===== src/rtl/qspi_ddr_rx.sv =====
// qspi_ddr_rx: receive side of a quad-SPI DDR read burst.
// Skips a programmable number of dummy cycles, then assembles bytes from
// the input-DDR nibble pair into 32-bit words, MSB-first, one strobe per word.
module qspi_ddr_rx #(
    parameter int OPT_SKEW = 0,
    parameter int LGLEN    = 8
) (
    input  logic             i_clk,
    input  logic             i_reset,
    input  logic             i_start,
    input  logic [LGLEN-1:0] i_len,
    input  logic [3:0]       i_dummy,
    input  logic             i_abort,
    input  logic             i_ce,
    input  logic [7:0]       i_dat,
    output logic             o_busy,
    output logic             o_stb,
    output logic [31:0]      o_word,
    output logic             o_done
);

    typedef enum logic [1:0] {
        IDLE  = 2'd0,
        DUMMY = 2'd1,
        DATA  = 2'd2
    } state_t;

    localparam logic [LGLEN-1:0] ONE_WORD = LGLEN'(1);

    state_t           r_state;
    state_t           w_next;
    logic [LGLEN-1:0] r_words;
    logic [3:0]       r_dummy;
    logic [3:0]       r_nib;
    logic [1:0]       r_bcnt;
    logic [23:0]      r_sreg;
    logic [31:0]      r_word;
    logic             r_stb;
    logic             r_done;

    logic [7:0]       w_byte;
    logic             w_start_ok;
    logic             w_dummy_end;
    logic             w_word_end;

    // With skew, the rising nibble of this cycle completes the byte begun
    // on the previous enabled cycle's falling edge.
    always_comb begin
        w_byte      = (OPT_SKEW != 0) ? {r_nib, i_dat[7:4]} : i_dat;
        w_start_ok  = (r_state == IDLE) && i_start && !i_abort;
        w_dummy_end = (r_state == DUMMY) && i_ce && !i_abort && (r_dummy == 4'd1);
        w_word_end  = (r_state == DATA) && i_ce && !i_abort && (r_bcnt == 2'd3);
    end

    // Next-state logic: abort wins over everything except reset.
    always_comb begin
        w_next = r_state;
        case (r_state)
            IDLE: begin
                if (w_start_ok) begin
                    if (i_dummy != 4'd0)
                        w_next = DUMMY;
                    else if (i_len != '0)
                        w_next = DATA;
                end
            end
            DUMMY: begin
                if (i_abort)
                    w_next = IDLE;
                else if (w_dummy_end)
                    w_next = (r_words == '0) ? IDLE : DATA;
            end
            DATA: begin
                if (i_abort)
                    w_next = IDLE;
                else if (w_word_end && (r_words == ONE_WORD))
                    w_next = IDLE;
            end
            default: w_next = IDLE;
        endcase
    end

    // State register plus counters, nibble hold, shift register and outputs.
    always_ff @(posedge i_clk) begin
        if (i_reset) begin
            r_state <= IDLE;
            r_words <= '0;
            r_dummy <= 4'd0;
            r_nib   <= 4'd0;
            r_bcnt  <= 2'd0;
            r_sreg  <= 24'd0;
            r_word  <= 32'd0;
            r_stb   <= 1'b0;
            r_done  <= 1'b0;
        end else begin
            r_state <= w_next;
            r_stb   <= 1'b0;
            r_done  <= 1'b0;
            if (r_state == IDLE) begin
                if (w_start_ok) begin
                    r_words <= i_len;
                    r_dummy <= i_dummy;
                    r_nib   <= 4'd0;
                    r_bcnt  <= 2'd0;
                    if ((i_dummy == 4'd0) && (i_len == '0))
                        r_done <= 1'b1;
                end
            end else if (i_abort) begin
                r_words <= '0;
                r_dummy <= 4'd0;
                r_bcnt  <= 2'd0;
            end else if (i_ce) begin
                r_nib <= i_dat[3:0];
                if (r_state == DUMMY) begin
                    r_dummy <= r_dummy - 4'd1;
                    if (w_dummy_end && (r_words == '0))
                        r_done <= 1'b1;
                end else begin
                    r_sreg <= {r_sreg[15:0], w_byte};
                    r_bcnt <= r_bcnt + 2'd1;
                    if (w_word_end) begin
                        r_word  <= {r_sreg, w_byte};
                        r_stb   <= 1'b1;
                        r_words <= r_words - ONE_WORD;
                        if (r_words == ONE_WORD)
                            r_done <= 1'b1;
                    end
                end
            end
        end
    end

    // Strobes are masked while reset is held so they can never overlap it.
    always_comb begin
        o_busy = (r_state != IDLE);
        o_stb  = r_stb && !i_reset;
        o_done = r_done && !i_reset;
        o_word = r_word;
    end

endmodule


===== config.mk =====
export PLATFORM = asap7
export DESIGN_NAME = qspi_ddr_rx
export DESIGN_NICKNAME = d
export VERILOG_FILES = /design/src/rtl/qspi_ddr_rx.sv
export SDC_FILE = /design/constraint.sdc
export NUM_CORES = 1
export LEC_CHECK = 0
export ABC_AREA = 0
export BUFFER_PORTS_ARGS = -buffer_cell BUFx2_ASAP7_75t_R
export CORE_MARGIN = 2
export CORE_UTILIZATION = 40
export CORNER = TC
export DETAILED_ROUTE_END_ITERATION = 7
export PLACE_DENSITY_LB_ADDON = 0.25
export SYNTH_ARGS = -nofsm -noshare
export SYNTH_HDL_FRONTEND = slang
export SYNTH_SLANG_ARGS = --single-unit

===== constraint.sdc =====
# times in ps, capacitances in fF
create_clock -name i_clk -period 725 [get_ports i_clk]
set_input_delay 0 -clock i_clk [delete_from_list [all_inputs] [get_ports i_clk]]
set_output_delay 0 -clock i_clk [all_outputs]
set_load 5 [all_outputs]

===== asap7_excerpts/config.mk =====
# Excerpt of asap7/config.mk
# The design's config.mk overrides what is set with ?=.
export DONT_USE_CELLS          = *x1p*_ASAP7* *xp*_ASAP7*
export DONT_USE_CELLS          += SDF* ICG*
export IO_PLACER_H             ?= M4
export IO_PLACER_V             ?= M5
export PLACE_DENSITY ?= 0.60
export MIN_ROUTING_LAYER       ?= M2
export MIN_CLK_ROUTING_LAYER   ?= M4
export MAX_ROUTING_LAYER       ?= M7

===== asap7_excerpts/tech.lef =====
# Excerpt of asap7/lef/asap7_tech_1x_201209.lef
LAYER M1
  TYPE ROUTING ;
  DIRECTION VERTICAL ;
  PITCH 0.036 ;
  WIDTH 0.018 ;
END M1
LAYER M2
  TYPE ROUTING ;
  DIRECTION HORIZONTAL ;
  WIDTH 0.018 ;
  PITCH 0.045 0.036 ;
END M2
LAYER M3
  TYPE ROUTING ;
  DIRECTION VERTICAL ;
  PITCH 0.036 ;
  WIDTH 0.018 ;
END M3
LAYER M4
  TYPE ROUTING ;
  DIRECTION HORIZONTAL ;
  PITCH 0.048 ;
  WIDTH 0.024 ;
END M4
LAYER M5
  TYPE ROUTING ;
  DIRECTION VERTICAL ;
  PITCH 0.048 ;
  WIDTH 0.024 ;
END M5
LAYER M6
  TYPE ROUTING ;
  DIRECTION HORIZONTAL ;
  PITCH 0.064 ;
  WIDTH 0.032 ;
END M6
LAYER M7
  TYPE ROUTING ;
  DIRECTION VERTICAL ;
  PITCH 0.064 ;
  WIDTH 0.032 ;
  TYPE ROUTING ;
  DIRECTION VERTICAL ;
END M7
# Excerpt of asap7/lef/asap7sc7p5t_28_R_1x_220121a.lef
SITE asap7sc7p5t
  CLASS CORE ;
  SIZE 0.054 BY 0.270 ;
END asap7sc7p5t

===== asap7_excerpts/setRC.tcl =====
# Excerpt of asap7/setRC.tcl
# kohm/um and fF/um, for estimates until the routed wires are extracted.
set_layer_rc -layer M2 -resistance 4.62311E-02 -capacitance 1.84542E-01
set_layer_rc -layer M3 -resistance 3.63251E-02 -capacitance 1.53955E-01
set_layer_rc -layer M4 -resistance 2.03083E-02 -capacitance 1.89434E-01
set_layer_rc -layer M5 -resistance 1.93005E-02 -capacitance 1.71593E-01
set_layer_rc -layer M6 -resistance 1.18619E-02 -capacitance 1.76146E-01
set_layer_rc -layer M7 -resistance 1.25311E-02 -capacitance 1.47030E-01
set_wire_rc -signal -resistance 3.23151E-02 -capacitance 1.73323E-01
set_wire_rc -clock -resistance 5.13971E-02 -capacitance 1.44549E-01

===== asap7_excerpts/cells.lib =====
/* Excerpt of the cell library that the flow read, with its values unchanged. Cells: for some kinds
   of gate, the type with the most total area after synthesis of run 1. Some cells of the worst
   setup path after layout of run 1 are included. Delay tables are given for some arcs of that path,
   cut to the rows and columns near its slews and loads. The other tables are samples, cut to their
   first index points. All files have the units and conditions of the first. Other cells, attributes
   and tables are omitted. */
/* asap7/lib/NLDM/asap7sc7p5t_AO_RVT_TT_nldm_211120.lib.gz */
library (asap7sc7p5t_AO_RVT_TT_nldm_211120) {
  delay_model : table_lookup;
  capacitive_load_unit (1,ff);
  leakage_power_unit : "1pW";
  time_unit : "1ps";
  voltage_unit : "1V";
  nom_temperature : 25;
  nom_voltage : 0.7;
  operating_conditions (PVT_0P7V_25C) {
    process : 1;
    temperature : 25;
    voltage : 0.7;
  }
  lu_table_template (delay_template_7x7_x1) {
    variable_1 : input_net_transition;
    variable_2 : total_output_net_capacitance;
  }
  cell (AO21x1_ASAP7_75t_R) {
    area : 0.08748;
    pin (Y) {
      direction : output;
      function : "(A1 * A2) + (B)";
      timing () {
        related_pin : "A1";
        timing_sense : positive_unate;
        timing_type : combinational;
        cell_fall (delay_template_7x7_x1) {
          index_1 ("40, 80, 160");
          index_2 ("0.72, 1.44");
          values ( \
            "29.9196, 33.0527", \
            "37.4254, 40.6912", \
            "47.9508, 51.4268" \
          );
        }
      }
    }
    pin (A1) {
      direction : input;
      capacitance : 0.556025;
      rise_capacitance : 0.556025;
      fall_capacitance : 0.547479;
    }
    pin (A2) {
      direction : input;
      capacitance : 0.57002;
      rise_capacitance : 0.57002;
      fall_capacitance : 0.56961;
    }
    pin (B) {
      direction : input;
      capacitance : 0.570737;
      rise_capacitance : 0.56451;
      fall_capacitance : 0.570737;
    }
  }
}
/* asap7/lib/NLDM/asap7sc7p5t_INVBUF_RVT_TT_nldm_220122.lib.gz */
library (asap7sc7p5t_INVBUF_RVT_TT_nldm_211120) {
  lu_table_template (delay_template_7x7_x1) {
    variable_1 : input_net_transition;
    variable_2 : total_output_net_capacitance;
  }
  cell (BUFx2_ASAP7_75t_R) {
    area : 0.0729;
    pin (Y) {
      direction : output;
      function : "A";
      timing () {
        related_pin : "A";
        timing_sense : positive_unate;
        timing_type : combinational;
        cell_rise (delay_template_7x7_x1) {
          index_1 ("20, 40");
          index_2 ("1.44, 2.88, 5.76");
          values ( \
            "22.2077, 25.515, 31.5351", \
            "27.6291, 31.04, 37.1229" \
          );
        }
      }
    }
    pin (A) {
      direction : input;
      capacitance : 0.534279;
      rise_capacitance : 0.534279;
      fall_capacitance : 0.53423;
    }
  }
}
/* asap7/lib/NLDM/asap7sc7p5t_OA_RVT_TT_nldm_211120.lib.gz */
library (asap7sc7p5t_OA_RVT_TT_nldm_211120) {
  lu_table_template (delay_template_7x7_x1) {
    variable_1 : input_net_transition;
    variable_2 : total_output_net_capacitance;
  }
  power_lut_template (power_template_7x7_x1) {
    variable_1 : input_transition_time;
    variable_2 : total_output_net_capacitance;
  }
  cell (OA211x2_ASAP7_75t_R) {
    area : 0.11664;
    leakage_power () {
      value : 158.446;
    }
    pin (Y) {
      direction : output;
      function : "(A1 * B * C) + (A2 * B * C)";
      timing () {
        related_pin : "A2";
        timing_sense : positive_unate;
        timing_type : combinational;
        cell_fall (delay_template_7x7_x1) {
          index_1 ("160, 320");
          index_2 ("11.52, 23.04, 46.08");
          values ( \
            "90.9587, 110.754, 148.618", \
            "114.278, 134.36, 172.45" \
          );
        }
      }
      internal_power () {
        related_pin : "C";
        when : "(!A1 * A2 * B)";
        rise_power (power_template_7x7_x1) {
          index_1 ("5, 10, 20");
          index_2 ("1.44, 2.88");
          values ( \
            "0.182451, 0.188444", \
            "0.18054, 0.186668", \
            "0.179179, 0.184837" \
          );
        }
      }
    }
    pin (A1) {
      direction : input;
      capacitance : 0.488092;
      rise_capacitance : 0.483123;
      fall_capacitance : 0.488092;
    }
    pin (A2) {
      direction : input;
      capacitance : 0.516908;
      rise_capacitance : 0.516651;
      fall_capacitance : 0.516908;
    }
    pin (B) {
      direction : input;
      capacitance : 0.393812;
      rise_capacitance : 0.393812;
      fall_capacitance : 0.387549;
    }
    pin (C) {
      direction : input;
      capacitance : 0.404454;
      rise_capacitance : 0.404454;
      fall_capacitance : 0.395856;
    }
  }
}
/* asap7/lib/NLDM/asap7sc7p5t_SEQ_RVT_TT_nldm_220123.lib */
library (asap7sc7p5t_SEQ_RVT_TT_nldm_220123) {
  lu_table_template (delay_template_7x7) {
    variable_1 : input_net_transition;
    variable_2 : total_output_net_capacitance;
  }
  power_lut_template (passive_power_template_7x1) {
    variable_1 : input_transition_time;
  }
  cell (DFFHQNx1_ASAP7_75t_R) {
    area : 0.2916;
    leakage_power () {
      value : 229.737;
    }
    pin (QN) {
      direction : output;
      function : "IQN";
      timing () {
        related_pin : "CLK";
        timing_sense : non_unate;
        timing_type : rising_edge;
        cell_rise (delay_template_7x7) {
          index_1 ("10, 20, 40, 80");
          index_2 ("5.76, 11.52, 23.04");
          values ( \
            "74.7336, 98.3684, 144.016", \
            "77.9935, 101.628, 147.28", \
            "83.3979, 107.046, 152.682", \
            "90.8352, 114.478, 160.117" \
          );
        }
      }
    }
    pin (CLK) {
      direction : input;
      capacitance : 0.474736;
      rise_capacitance : 0.474467;
      fall_capacitance : 0.474736;
      internal_power () {
        when : "(!D * !QN)";
        fall_power (passive_power_template_7x1) {
          index_1 ("5, 10");
          values ( \
            "0.573837, 0.570405" \
          );
        }
      }
    }
    pin (D) {
      direction : input;
      capacitance : 0.558822;
      rise_capacitance : 0.558822;
      fall_capacitance : 0.555706;
    }
    ff (IQN,IQNN) {
      clocked_on : "CLK";
      next_state : "!D";
    }
  }
}
/* asap7/lib/NLDM/asap7sc7p5t_SIMPLE_RVT_TT_nldm_211120.lib.gz */
library (asap7sc7p5t_SIMPLE_RVT_TT_nldm_211120) {
  lu_table_template (delay_template_7x7_x1) {
    variable_1 : input_net_transition;
    variable_2 : total_output_net_capacitance;
  }
  cell (AND5x2_ASAP7_75t_R) {
    area : 0.2916;
    pin (Y) {
      direction : output;
      function : "(A * B * C * D * E)";
      timing () {
        related_pin : "E";
        timing_sense : positive_unate;
        timing_type : combinational;
        cell_fall (delay_template_7x7_x1) {
          index_1 ("20, 40");
          index_2 ("46.08, 92.16, 184.32");
          values ( \
            "108.647, 183.789, 333.701", \
            "116.256, 191.41, 341.305" \
          );
        }
      }
    }
    pin (A) {
      direction : input;
      capacitance : 0.997415;
      rise_capacitance : 0.99156;
      fall_capacitance : 0.997415;
    }
    pin (B) {
      direction : input;
      capacitance : 0.948971;
      rise_capacitance : 0.948971;
      fall_capacitance : 0.914831;
    }
    pin (C) {
      direction : input;
      capacitance : 0.977818;
      rise_capacitance : 0.977818;
      fall_capacitance : 0.94302;
    }
    pin (D) {
      direction : input;
      capacitance : 0.947618;
      rise_capacitance : 0.947618;
      fall_capacitance : 0.90668;
    }
    pin (E) {
      direction : input;
      capacitance : 0.934934;
      rise_capacitance : 0.934934;
      fall_capacitance : 0.895598;
    }
  }
  cell (NAND2x1_ASAP7_75t_R) {
    area : 0.08748;
    leakage_power () {
      value : 91.2355;
    }
    pin (Y) {
      direction : output;
      function : "(!A) + (!B)";
    }
    pin (A) {
      direction : input;
      capacitance : 0.990183;
      rise_capacitance : 0.990183;
      fall_capacitance : 0.953971;
    }
    pin (B) {
      direction : input;
      capacitance : 0.990331;
      rise_capacitance : 0.988843;
      fall_capacitance : 0.990331;
    }
  }
}

Word-level counts from Yosys, hierarchy flattened
Index checks and enable logic that the tools add are counted.
{"block": "totals", "ff_bits": 74, "input_bits": 25, "out_inout_bits": 35, "elab_cells": 92}
{"block": "classes", "add_sub_neg": 3, "eq_ne": 10, "n_mux": 35, "n_bitwise": 4, "reduce_logical": 32}
{"cell": "8-bit two-way mux", "n": 6}
{"cell": "2-bit two-way mux", "n": 13}
{"cell": "4-bit two-way mux", "n": 5}
{"cell": "8-bit logical NOT", "n": 2}
{"cell": "1-bit logical AND", "n": 13}
{"cell": "4-bit AND reduction", "n": 3}
{"cell": "1-bit two-way mux", "n": 10}
{"cell": "3-bit nonzero test", "n": 3}
{"cell": "8-bit by 1-bit == test with 1-bit output, second input constant", "n": 1}
{"cell": "8-bit nonzero test", "n": 1}
{"cell": "8-bit by 1-bit subtractor with 8-bit output, second input constant", "n": 1}
{"cell": "3-bit != test, second input constant", "n": 2}
{"cell": "2-bit case mux with 3 select lines", "n": 1}
{"cell": "3-bit AND reduction", "n": 2}
{"cell": "5-bit AND reduction", "n": 1}
{"cell": "5-bit OR reduction", "n": 1}
{"cell": "2-bit == test, second input constant", "n": 2}
{"cell": "4-bit by 1-bit == test with 1-bit output, second input constant", "n": 1}
{"cell": "4-bit logical NOT", "n": 1}
{"cell": "1-bit NOT", "n": 4}
{"cell": "4-bit nonzero test", "n": 1}
{"cell": "4-bit by 1-bit subtractor with 4-bit output, second input constant", "n": 1}
{"cell": "3-bit by 1-bit != test with 1-bit output, second input constant", "n": 1}
{"cell": "3-bit by 2-bit != test with 1-bit output, second input constant", "n": 1}
{"cell": "6 further kinds", "n": 7}

Logic depth before layout (Yosys ltp)
Gate-level depths: netlist of run 1.
{"block": "logic_depth", "word_depth": 10, "ltp_mapped": 7, "mapped_depth_nobuf": 6}

Worst setup path before layout of run 1
Ideal clock, no wire load.
{"block": "synth_timing", "kind": "register to register", "from": "reg r_state[1]", "to": "reg r_words[0]", "setup_ps": 20.1, "arrival_ps": 255.4, "t_required_ps": 704.9, "setup_slack_ps": 449.4, "path_stages_with_launch": 8, "path_buffers": 1, "period_less_slack_ps": 275.6, "cell_sequence": "DFFHQNx1 -> AND2x2 -> INVx1 -> AO21x1 -> OA211x2 -> BUFx6f -> NAND2x1 -> OA211x2"}
{"block": "synth_via", "elab_chain_len": 6, "elab_cells_between_ends": 14, "cone_classes": "eq/ne (4); mux (1); reduce/logical (9)"}
{"element": "from (decl)", "line_no": "30", "text": "state_t r_state;"}
{"element": "from (signal assigned)", "line_no": "96", "text": "r_state <= w_next;"}
{"element": "2-bit == test", "line_no": "52", "text": "w_word_end = (r_state == DATA) && i_ce && !i_abort && (r_bcnt == 2'd3);"}
{"element": "1-bit logical AND (3 in a row)", "line_no": "52"}
{"element": "3-bit nonzero test (no source line)"}
{"element": "4-bit AND reduction (no source line)"}
{"element": "to (signal assigned)", "line_no": "101", "text": "r_words <= i_len;"}
{"element": "to (signal assigned)", "line_no": "124", "text": "r_words <= r_words - ONE_WORD;"}
{"element": "to (decl)", "line_no": "32", "text": "logic [LGLEN-1:0] r_words;"}
Several ways; a longest one is shown, not always the timed one.
A chain may end at the register's enable or synchronous reset.

Worst setup path after layout of run 1
{"block": "layout_timing", "from": "reg r_state[1]", "to": "reg r_words[1]"}
The elaborated chain is that of the path after synthesis.

Cells and area after synthesis of run 1, for the excerpt's cell types
{"cell": "DFFHQNx1", "n": 74, "area_um2": 21.578}
{"cell": "OA211x2", "n": 59, "area_um2": 6.882}
{"cell": "NAND2x1", "n": 58, "area_um2": 5.074}
{"cell": "BUFx2", "n": 23, "area_um2": 1.677}
{"cell": "AO21x1", "n": 17, "area_um2": 1.487}
{"cell": "AND5x2", "n": 1, "area_um2": 0.292}
{"cell": "types not in the excerpt (19)", "n": 145, "area_um2": 11.606}
{"cell": "total", "n": 377, "area_um2": 48.595}

Cell delays on the worst setup path of the routed design of run 1
Loads are pin plus wire capacitance. Wire resistance can move a delay away from a plain table lookup.
{"block": "layout_launch", "kind": "register to register", "launch_clock_arrival_ps": 62.9}
{"cell": "DFFHQNx1", "pins": "CLK -> QN", "edge_in_out": "rise -> rise", "input_wire_delay_ps": 0.0, "input_transition_ps": 24.1, "fanout": 11, "load_cap_fF": 8.70, "arc_delay_ps": 90.8}
{"cell": "NOR2x2", "pins": "A -> Y", "edge_in_out": "rise -> fall", "input_wire_delay_ps": 1.1, "input_transition_ps": 88.9, "fanout": 4, "load_cap_fF": 3.35, "arc_delay_ps": 31.8}
{"cell": "AND5x2", "pins": "E -> Y", "edge_in_out": "fall -> fall", "input_wire_delay_ps": 0.2, "input_transition_ps": 33.1, "fanout": 61, "load_cap_fF": 50.28, "arc_delay_ps": 112.7}
{"cell": "OA211x2", "pins": "A2 -> Y", "edge_in_out": "fall -> fall", "input_wire_delay_ps": 8.9, "input_transition_ps": 195.9, "fanout": 13, "load_cap_fF": 12.02, "arc_delay_ps": 96.3}
{"cell": "AO21x1", "pins": "A1 -> Y", "edge_in_out": "fall -> fall", "input_wire_delay_ps": 1.9, "input_transition_ps": 55.2, "fanout": 1, "load_cap_fF": 1.09, "arc_delay_ps": 34.4}
{"cell": "AOI21x1", "pins": "A2 -> Y", "edge_in_out": "fall -> rise", "input_wire_delay_ps": 0.1, "input_transition_ps": 13.3, "fanout": 1, "load_cap_fF": 0.70, "arc_delay_ps": 12.3}
{"cell": "BUFx2", "pins": "A -> Y", "edge_in_out": "rise -> rise", "input_wire_delay_ps": 0.1, "input_transition_ps": 21.0, "fanout": 1, "load_cap_fF": 0.68, "arc_delay_ps": 20.7}
{"block": "layout_capture", "arrival_ps": 474.2, "t_required_ps": 776.5, "setup_slack_ps": 302.3}

==> impl_metrics.json, run 1 <==
{
  "status": "complete, no violations",
  "grt_pass1_vias": 3301,
  "htreeDepth": 3,
  "finalWirelength_um": 988,
  "p_leak_nw": 56.4,
  "fp-row-count": 40,
  "path_class": "reg -> reg",
  "drv_slew": 0,
  "root_buffer": "BUFx4",
  "gp_congestion": 0.526,
  "fin_crit_ps": 423,
  "coreArea_um2": 118,
  "hold_path.class": "in -> reg",
  "portBuffers": 59,
  "tritoncts": "built",
  "grt_setup_unrepaired": "false",
  "path_clk_slew_ps": 24,
  "synthAdderAreaFrac_pct": 0,
  "cpMaxStageDelayCell": "AND5x2",
  "setup-violations-final": 0,
  "critical_path.max_stage_delay_ps": 113,
  "syn_nets": 402,
  "mostFrequentLayoutCells": "BUFx2 (115), DFFHQNx1 (74), INVx1 (60), OA211x2 (59), NAND2x1 (58)",
  "setup_slack_ps": 302,
  "drc": 0,
  "die_h_um": 15.0,
  "hold_ws_ps": 3.22,
  "dieArea_um2": 226,
  "grt_pass1_wl_um": 1570,
  "post-route-period-util_pct": 58.3,
  "syn_avg_cell_area_um2": 0.129,
  "initialDrtViolationCount": 49,
  "cts_hold_buf": 52,
  "final.setup.tns_ps": 0,
  "crit_path_end_kind": "flip-flop",
  "synth-simple-area-share_pct": 19.8,
  "drive_above_1_share_pct": 44.1,
  "dp_slack_ps": 316,
  "cts_sinks": 74,
  "worstSkewPairLatency_ps": 63,
  "fin_total_pwr_uw": 242,
  "crit_required_ps": 776,
  "max_freq_mhz": 2370,
  "first_pass_iters": 3,
  "ctsResizeCount": 0,
  "synth_compound_gate_area_share_pct": 25.8,
  "antennaDiodeCount": 0,
  "critPathArrivalTime_ps": 474,
  "cts_buffer_depth": 2,
  "dpl.hpwl_um": 663,
  "power-per-cell-area_mw_per_mm2": 4110,
  "worst_pin_slew_ps": 249,
  "fin_skew_ps": 3.56,
  "via_per_inst": 6.45,
  "overflow": 0,
  "mostFrequentLayoutCell": "BUFx2",
  "hold_viol_final": 0,
  "critPathLaunchType": "flip-flop",
  "ioPinCount": 60,
  "utilization_pct": 49.8,
  "ir_drop_mv": 1.77,
  "nets": 501,
  "antenna_left": 0,
  "maxCapViolCount": 0,
  "synth_cell_types": 25,
  "cp_cell_sequence": "NOR2x2, AND5x2, OA211x2, AO21x1, AOI21x1, BUFx2",
  "cts_buffers": 9,
  "syn_inst": 377,
  "synth-xor-area-share_pct": 0,
  "synth_comb_area_leader": "compound AO/OA/AOI/OAI gates",
  "synth-seq-area-share_pct": 44.4,
  "synth_area_um2": 48.6,
  "postCtsSetupBuffers": 0,
  "yosys_warnings": 1,
  "grt_usage_pct": 5.22,
  "grt_max_degree": 62,
  "cp_max_fo": 61,
  "num_vias": 3616,
  "area_growth_pct": 21.4,
  "initial_utilization_pct": 41.0,
  "avgRoutedWirePerCell_um": 1.76,
  "slew_headroom_pct": 22.2,
  "ys_ff_latch": 74,
  "dieWidth_um": 15.0
}
[power breakdown]
| group | switching [mW] | total (mW) | internal (mW) |
|---|---|---|---|
| sequential | 0.00360 | 0.128 | 0.124 |
| clock | 0.0453 | 0.0837 | 0.0384 |
| combinational | 0.0164 | 0.0311 | 0.0147 |
| total | 0.0653 | 0.242 | 0.177 |
[cell type report]
cell class | count | area, um^2
Clock buffer | 12 | 1.40
Clock inverter | 4 | 0.394
Fill cell | 613 | 59.4
Inverter | 60 | 2.62
Multi-Input combinational cell | 215 | 22.2
Sequential cell | 74 | 21.6
Tap cell | 80 | 2.33
Timing Repair Buffer | 116 | 8.49
[critical path, delay by kind of cell (launching register included)]
| kind | cells | cell delay, ps |
|---|---|---|
| flops | 1 | 91 |
| simple gates | 2 | 145 |
| compound gates | 3 | 143 |
| buf+inv | 1 | 21 |
[metrics by stage]
step,cells,cell area (um^2)
finish,561,59.0
global placement,490,53.2
CTS,558,58.8
floorplan,377,48.6
global route,561,59.0
detailed placement,490,53.2
[per-layer routing]
metal / track usage, % / part of all wire (%) / wire length (um)
M7: 0 / 0 / 0
M4: 1.88 / 7.2 / 71
M3: 9.67 / 46 / 453
M6: 0 / 0 / 0
M5: 2.78 / 5.6 / 55
M2: 11.3 / 41 / 409
[cells in the mapped netlist]
cell,instances,share of area (%)
DFFHQNx1,74,44
INVx1,60,5.4
OA211x2,59,14
NAND2x1,58,10
BUFx2,23,3.5
AO21x1,17,3.1
AO32x1,13,3.1
AOI21x1,8,1.9
OR2x2,8,1.4
NOR2x1,7,1.3
AND2x2,6,1.1
OR4x1,6,1.3
AND3x1,5,0.90
AND4x1,5,1.1
OA21x2,5,1.1
OAI21x1,5,1.2
AND5x1,4,0.96
BUFx3,3,0.54
OR3x1,3,0.54
AOI211x1,2,0.72
AOI22x1,2,0.60
AND5x2,1,0.60
BUFx4f,1,0.24
BUFx6f,1,0.30
NOR2x2,1,0.30
[worst paths after layout]
path                                         startpoint                 endpoint  slack [ps]  cells past startpoint
worst max register to register  r_state[1]$_SDFFE_PP0P_  r_words[1]$_SDFFE_PP0P_         302                      6
worst min register to register  r_words[6]$_SDFFE_PP0P_  r_words[6]$_SDFFE_PP0P_          70                      2
worst max-delay path            r_state[1]$_SDFFE_PP0P_  r_words[1]$_SDFFE_PP0P_         302                      6
worst min-delay path                               i_ce   r_sreg[0]$_SDFFE_PP0P_           3                      3
[kinds of logic (layout without fill, tap and decap cells)]
group / Yosys count / count (layout)
and+or+nand+nor: 104 / 104
AOI/OAI and AO/OA: 111 / 111
DFF: 74 / 74
buffers and inverters: 88 / 192
[sequential cells by signal (all words and copies together) (netlist names)]
signal   cells
o_word      32
r_words      8
r_bcnt       2
r_done       1
r_state      2
r_stb        1
r_dummy      4
r_sreg      24
(Power assumes the default switching activity.)
==> run 2: changes to the inputs <==
- clock period: 725 -> 410 ps (I/O delays scaled with it)
==> run 2 against run 1 <==
Effect of this change:
- cell area down 0.96%
- non-clock buffer count shrank 6
- critical path depth unchanged
- clock power up 68%
- register-to-register slack got worse by 220 ps
- hold slack got worse by 0.43 ps
- via count is 2.8% higher
- flip-flop and latch count unchanged
- sequential power rose by 77%
- setup slack worse by 220 ps
- critical endpoint is now r_words[0]$_SDFFE_PP0P_
- largest cell class unchanged
==> impl_metrics.json, run 2 (synthesis gave the netlist of run 1 again) <==
{
  "tritoncts": "built",
  "mostFrequentLayoutCells": "BUFx2 (107), DFFHQNx1 (74), INVx1 (60), OA211x2 (59), NAND2x1 (58)",
  "antennaDiodeCount": 0,
  "hold_viol_final": 0,
  "maxCapViolCount": 0,
  "cts_sinks": 74,
  "setup-violations-final": 0,
  "area_growth_pct": 20.3,
  "ir_drop_mv": 3.31,
  "r2r-start": "r_state[0]$_SDFFE_PP0P_",
  "drive_above_1_share_pct": 43.0,
  "worst_pin_slew_ps": 135,
  "postCtsSetupBuffers": 0,
  "gp_congestion": 0.537,
  "drv_slew": 0,
  "overflow": 0,
  "grt_setup_unrepaired": "false",
  "first_pass_iters": 4,
  "critPathLaunch": "r_state[0]$_SDFFE_PP0P_",
  "root_buffer": "BUFx4",
  "antenna_left": 0,
  "largest_reg_flops": 32,
  "dieWidth_um": 15.0,
  "initialDrtViolationCount": 100,
  "grt_usage_pct": 5.25,
  "power-per-cell-area_mw_per_mm2": 7200,
  "path_class": "reg -> reg",
  "finalNonFillerCells": 552,
  "via_per_inst": 6.73,
  "p_leak_nw": 55.8,
  "htreeDepth": 3,
  "cts_hold_buf": 40,
  "crit_top_cell": "OA211x2",
  "status": "complete, no violations",
  "coreArea_um2": 118,
  "cp_cell_sequence": "AND2x2, INVx1, AO21x1, OA211x2, NAND2x1, OA211x2",
  "cts_buffers": 9,
  "crit_path_end_kind": "flip-flop",
  "nFillCells": 633,
  "path_clk_slew_ps": 22,
  "critPathArrivalTime_ps": 382,
  "portBuffers": 59,
  "cp_max_fo": 13,
  "crit_family": "compound AO/OA/AOI/OAI gates",
  "placed_area_um2": 53.4,
  "initial_utilization_pct": 41.0,
  "avgRoutedWirePerCell_um": 1.78,
  "num_vias": 3717,
  "post-route-period-util_pct": 80.8,
  "worstHoldStart": "i_dummy[2]",
  "placedCellCount": 492,
  "cts_buffer_depth": 2,
  "cpMaxStageDelayCell": "DFFHQNx1",
  "cp_num_buf_inv": 1,
  "worstSkewPairLatency_ps": 62,
  "fin_crit_ps": 331,
  "dieArea_um2": 226,
  "drc": 0,
  "finalWirelength_um": 984,
  "mostFrequentLayoutCell": "BUFx2",
  "hold_path.class": "in -> reg",
  "ctsResizeCount": 0,
  "crit_required_ps": 461,
  "critical_path.max_stage_delay_ps": 87,
  "fin_skew_ps": 3.56,
  "max_freq_mhz": 3020,
  "critPathLaunchType": "flip-flop",
  "grt_pass1_wl_um": 1580,
  "ioPinCount": 60,
  "nets": 495,
  "grt_pass1_vias": 3256,
  "dpl.hpwl_um": 649,
  "grt_max_degree": 57,
  "final_area_um2": 58.4,
  "die_h_um": 15.0,
  "fp-row-count": 40,
  "final.setup.tns_ps": 0,
  "slew_headroom_pct": 57.8
}
## run 2: changes by cell type in the layout (fill, tap and decap cells not counted), sizes merged
cell / previous run / this run
BUF: 128 / 121
INV: 64 / 62
## run 2: worst paths after layout
path	endpoint	slack (ps)	cells after the start
max	r_words[0]$_SDFFE_PP0P_	79	6
min	r_dummy[2]$_SDFFE_PP0P_	3	5
max reg2reg	r_words[0]$_SDFFE_PP0P_	79	6
min reg2reg	r_dummy[2]$_SDFFE_PP0P_	70	2
## run 2: area by class of cell
cell class / instances / area, um^2 / area share [%]
flip-flops and latches: 74 / 21.6 / 36.9
repair buffers: 110 / 8.14 / 13.9
clock buffers: 11 / 1.43 / 2.45
multi-input cells: 215 / 22.2 / 38.0
well taps: 80 / 2.33 / 3.99
inverters: 60 / 2.62 / 4.49
clock inverters: 2 / 0.146 / 0.250
## run 2: per-stage QoR
step | total power [mW] | hold slack [ps] | utilization [%] | setup WS [ps]
after floorplan | 0.275 | 19.4 | - | 134
after global placement | 0.281 | 37.2 | 45.1 | 87.5
after detailed placement | 0.281 | 37.2 | 45.1 | 82.7
after CTS | 0.421 | 0.278 | 48.9 | 83.5
after global routing | 0.432 | 0.378 | 49.4 | 69.6
final | 0.421 | 2.79 | 49.4 | 78.9
## run 2: worst register-to-register path, stage by stage (launching register included)
cell      delay, ps
DFFHQNx1         87
AND2x2           49
INVx1            27
AO21x1           37
OA211x2          65
NAND2x1          26
OA211x2          29
## run 2: metal layers
metal / vias to the layer above / GRT usage (%) / wire length (um)
M7: - / 0 / 0
M6: 0 / 0 / 0
M5: 0 / 2.40 / 52
M4: 47 / 2.05 / 79
M3: 193 / 9.37 / 453
M2: 2003 / 12.0 / 398
M1: 1474 / - / -
## run 2: power breakdown
group / total, mW / switching [mW] / internal, mW
registers: 0.226 / 0.00615 / 0.219
clock network: 0.141 / 0.0725 / 0.0681
logic: 0.0545 / 0.0288 / 0.0256
total: 0.421 / 0.107 / 0.313
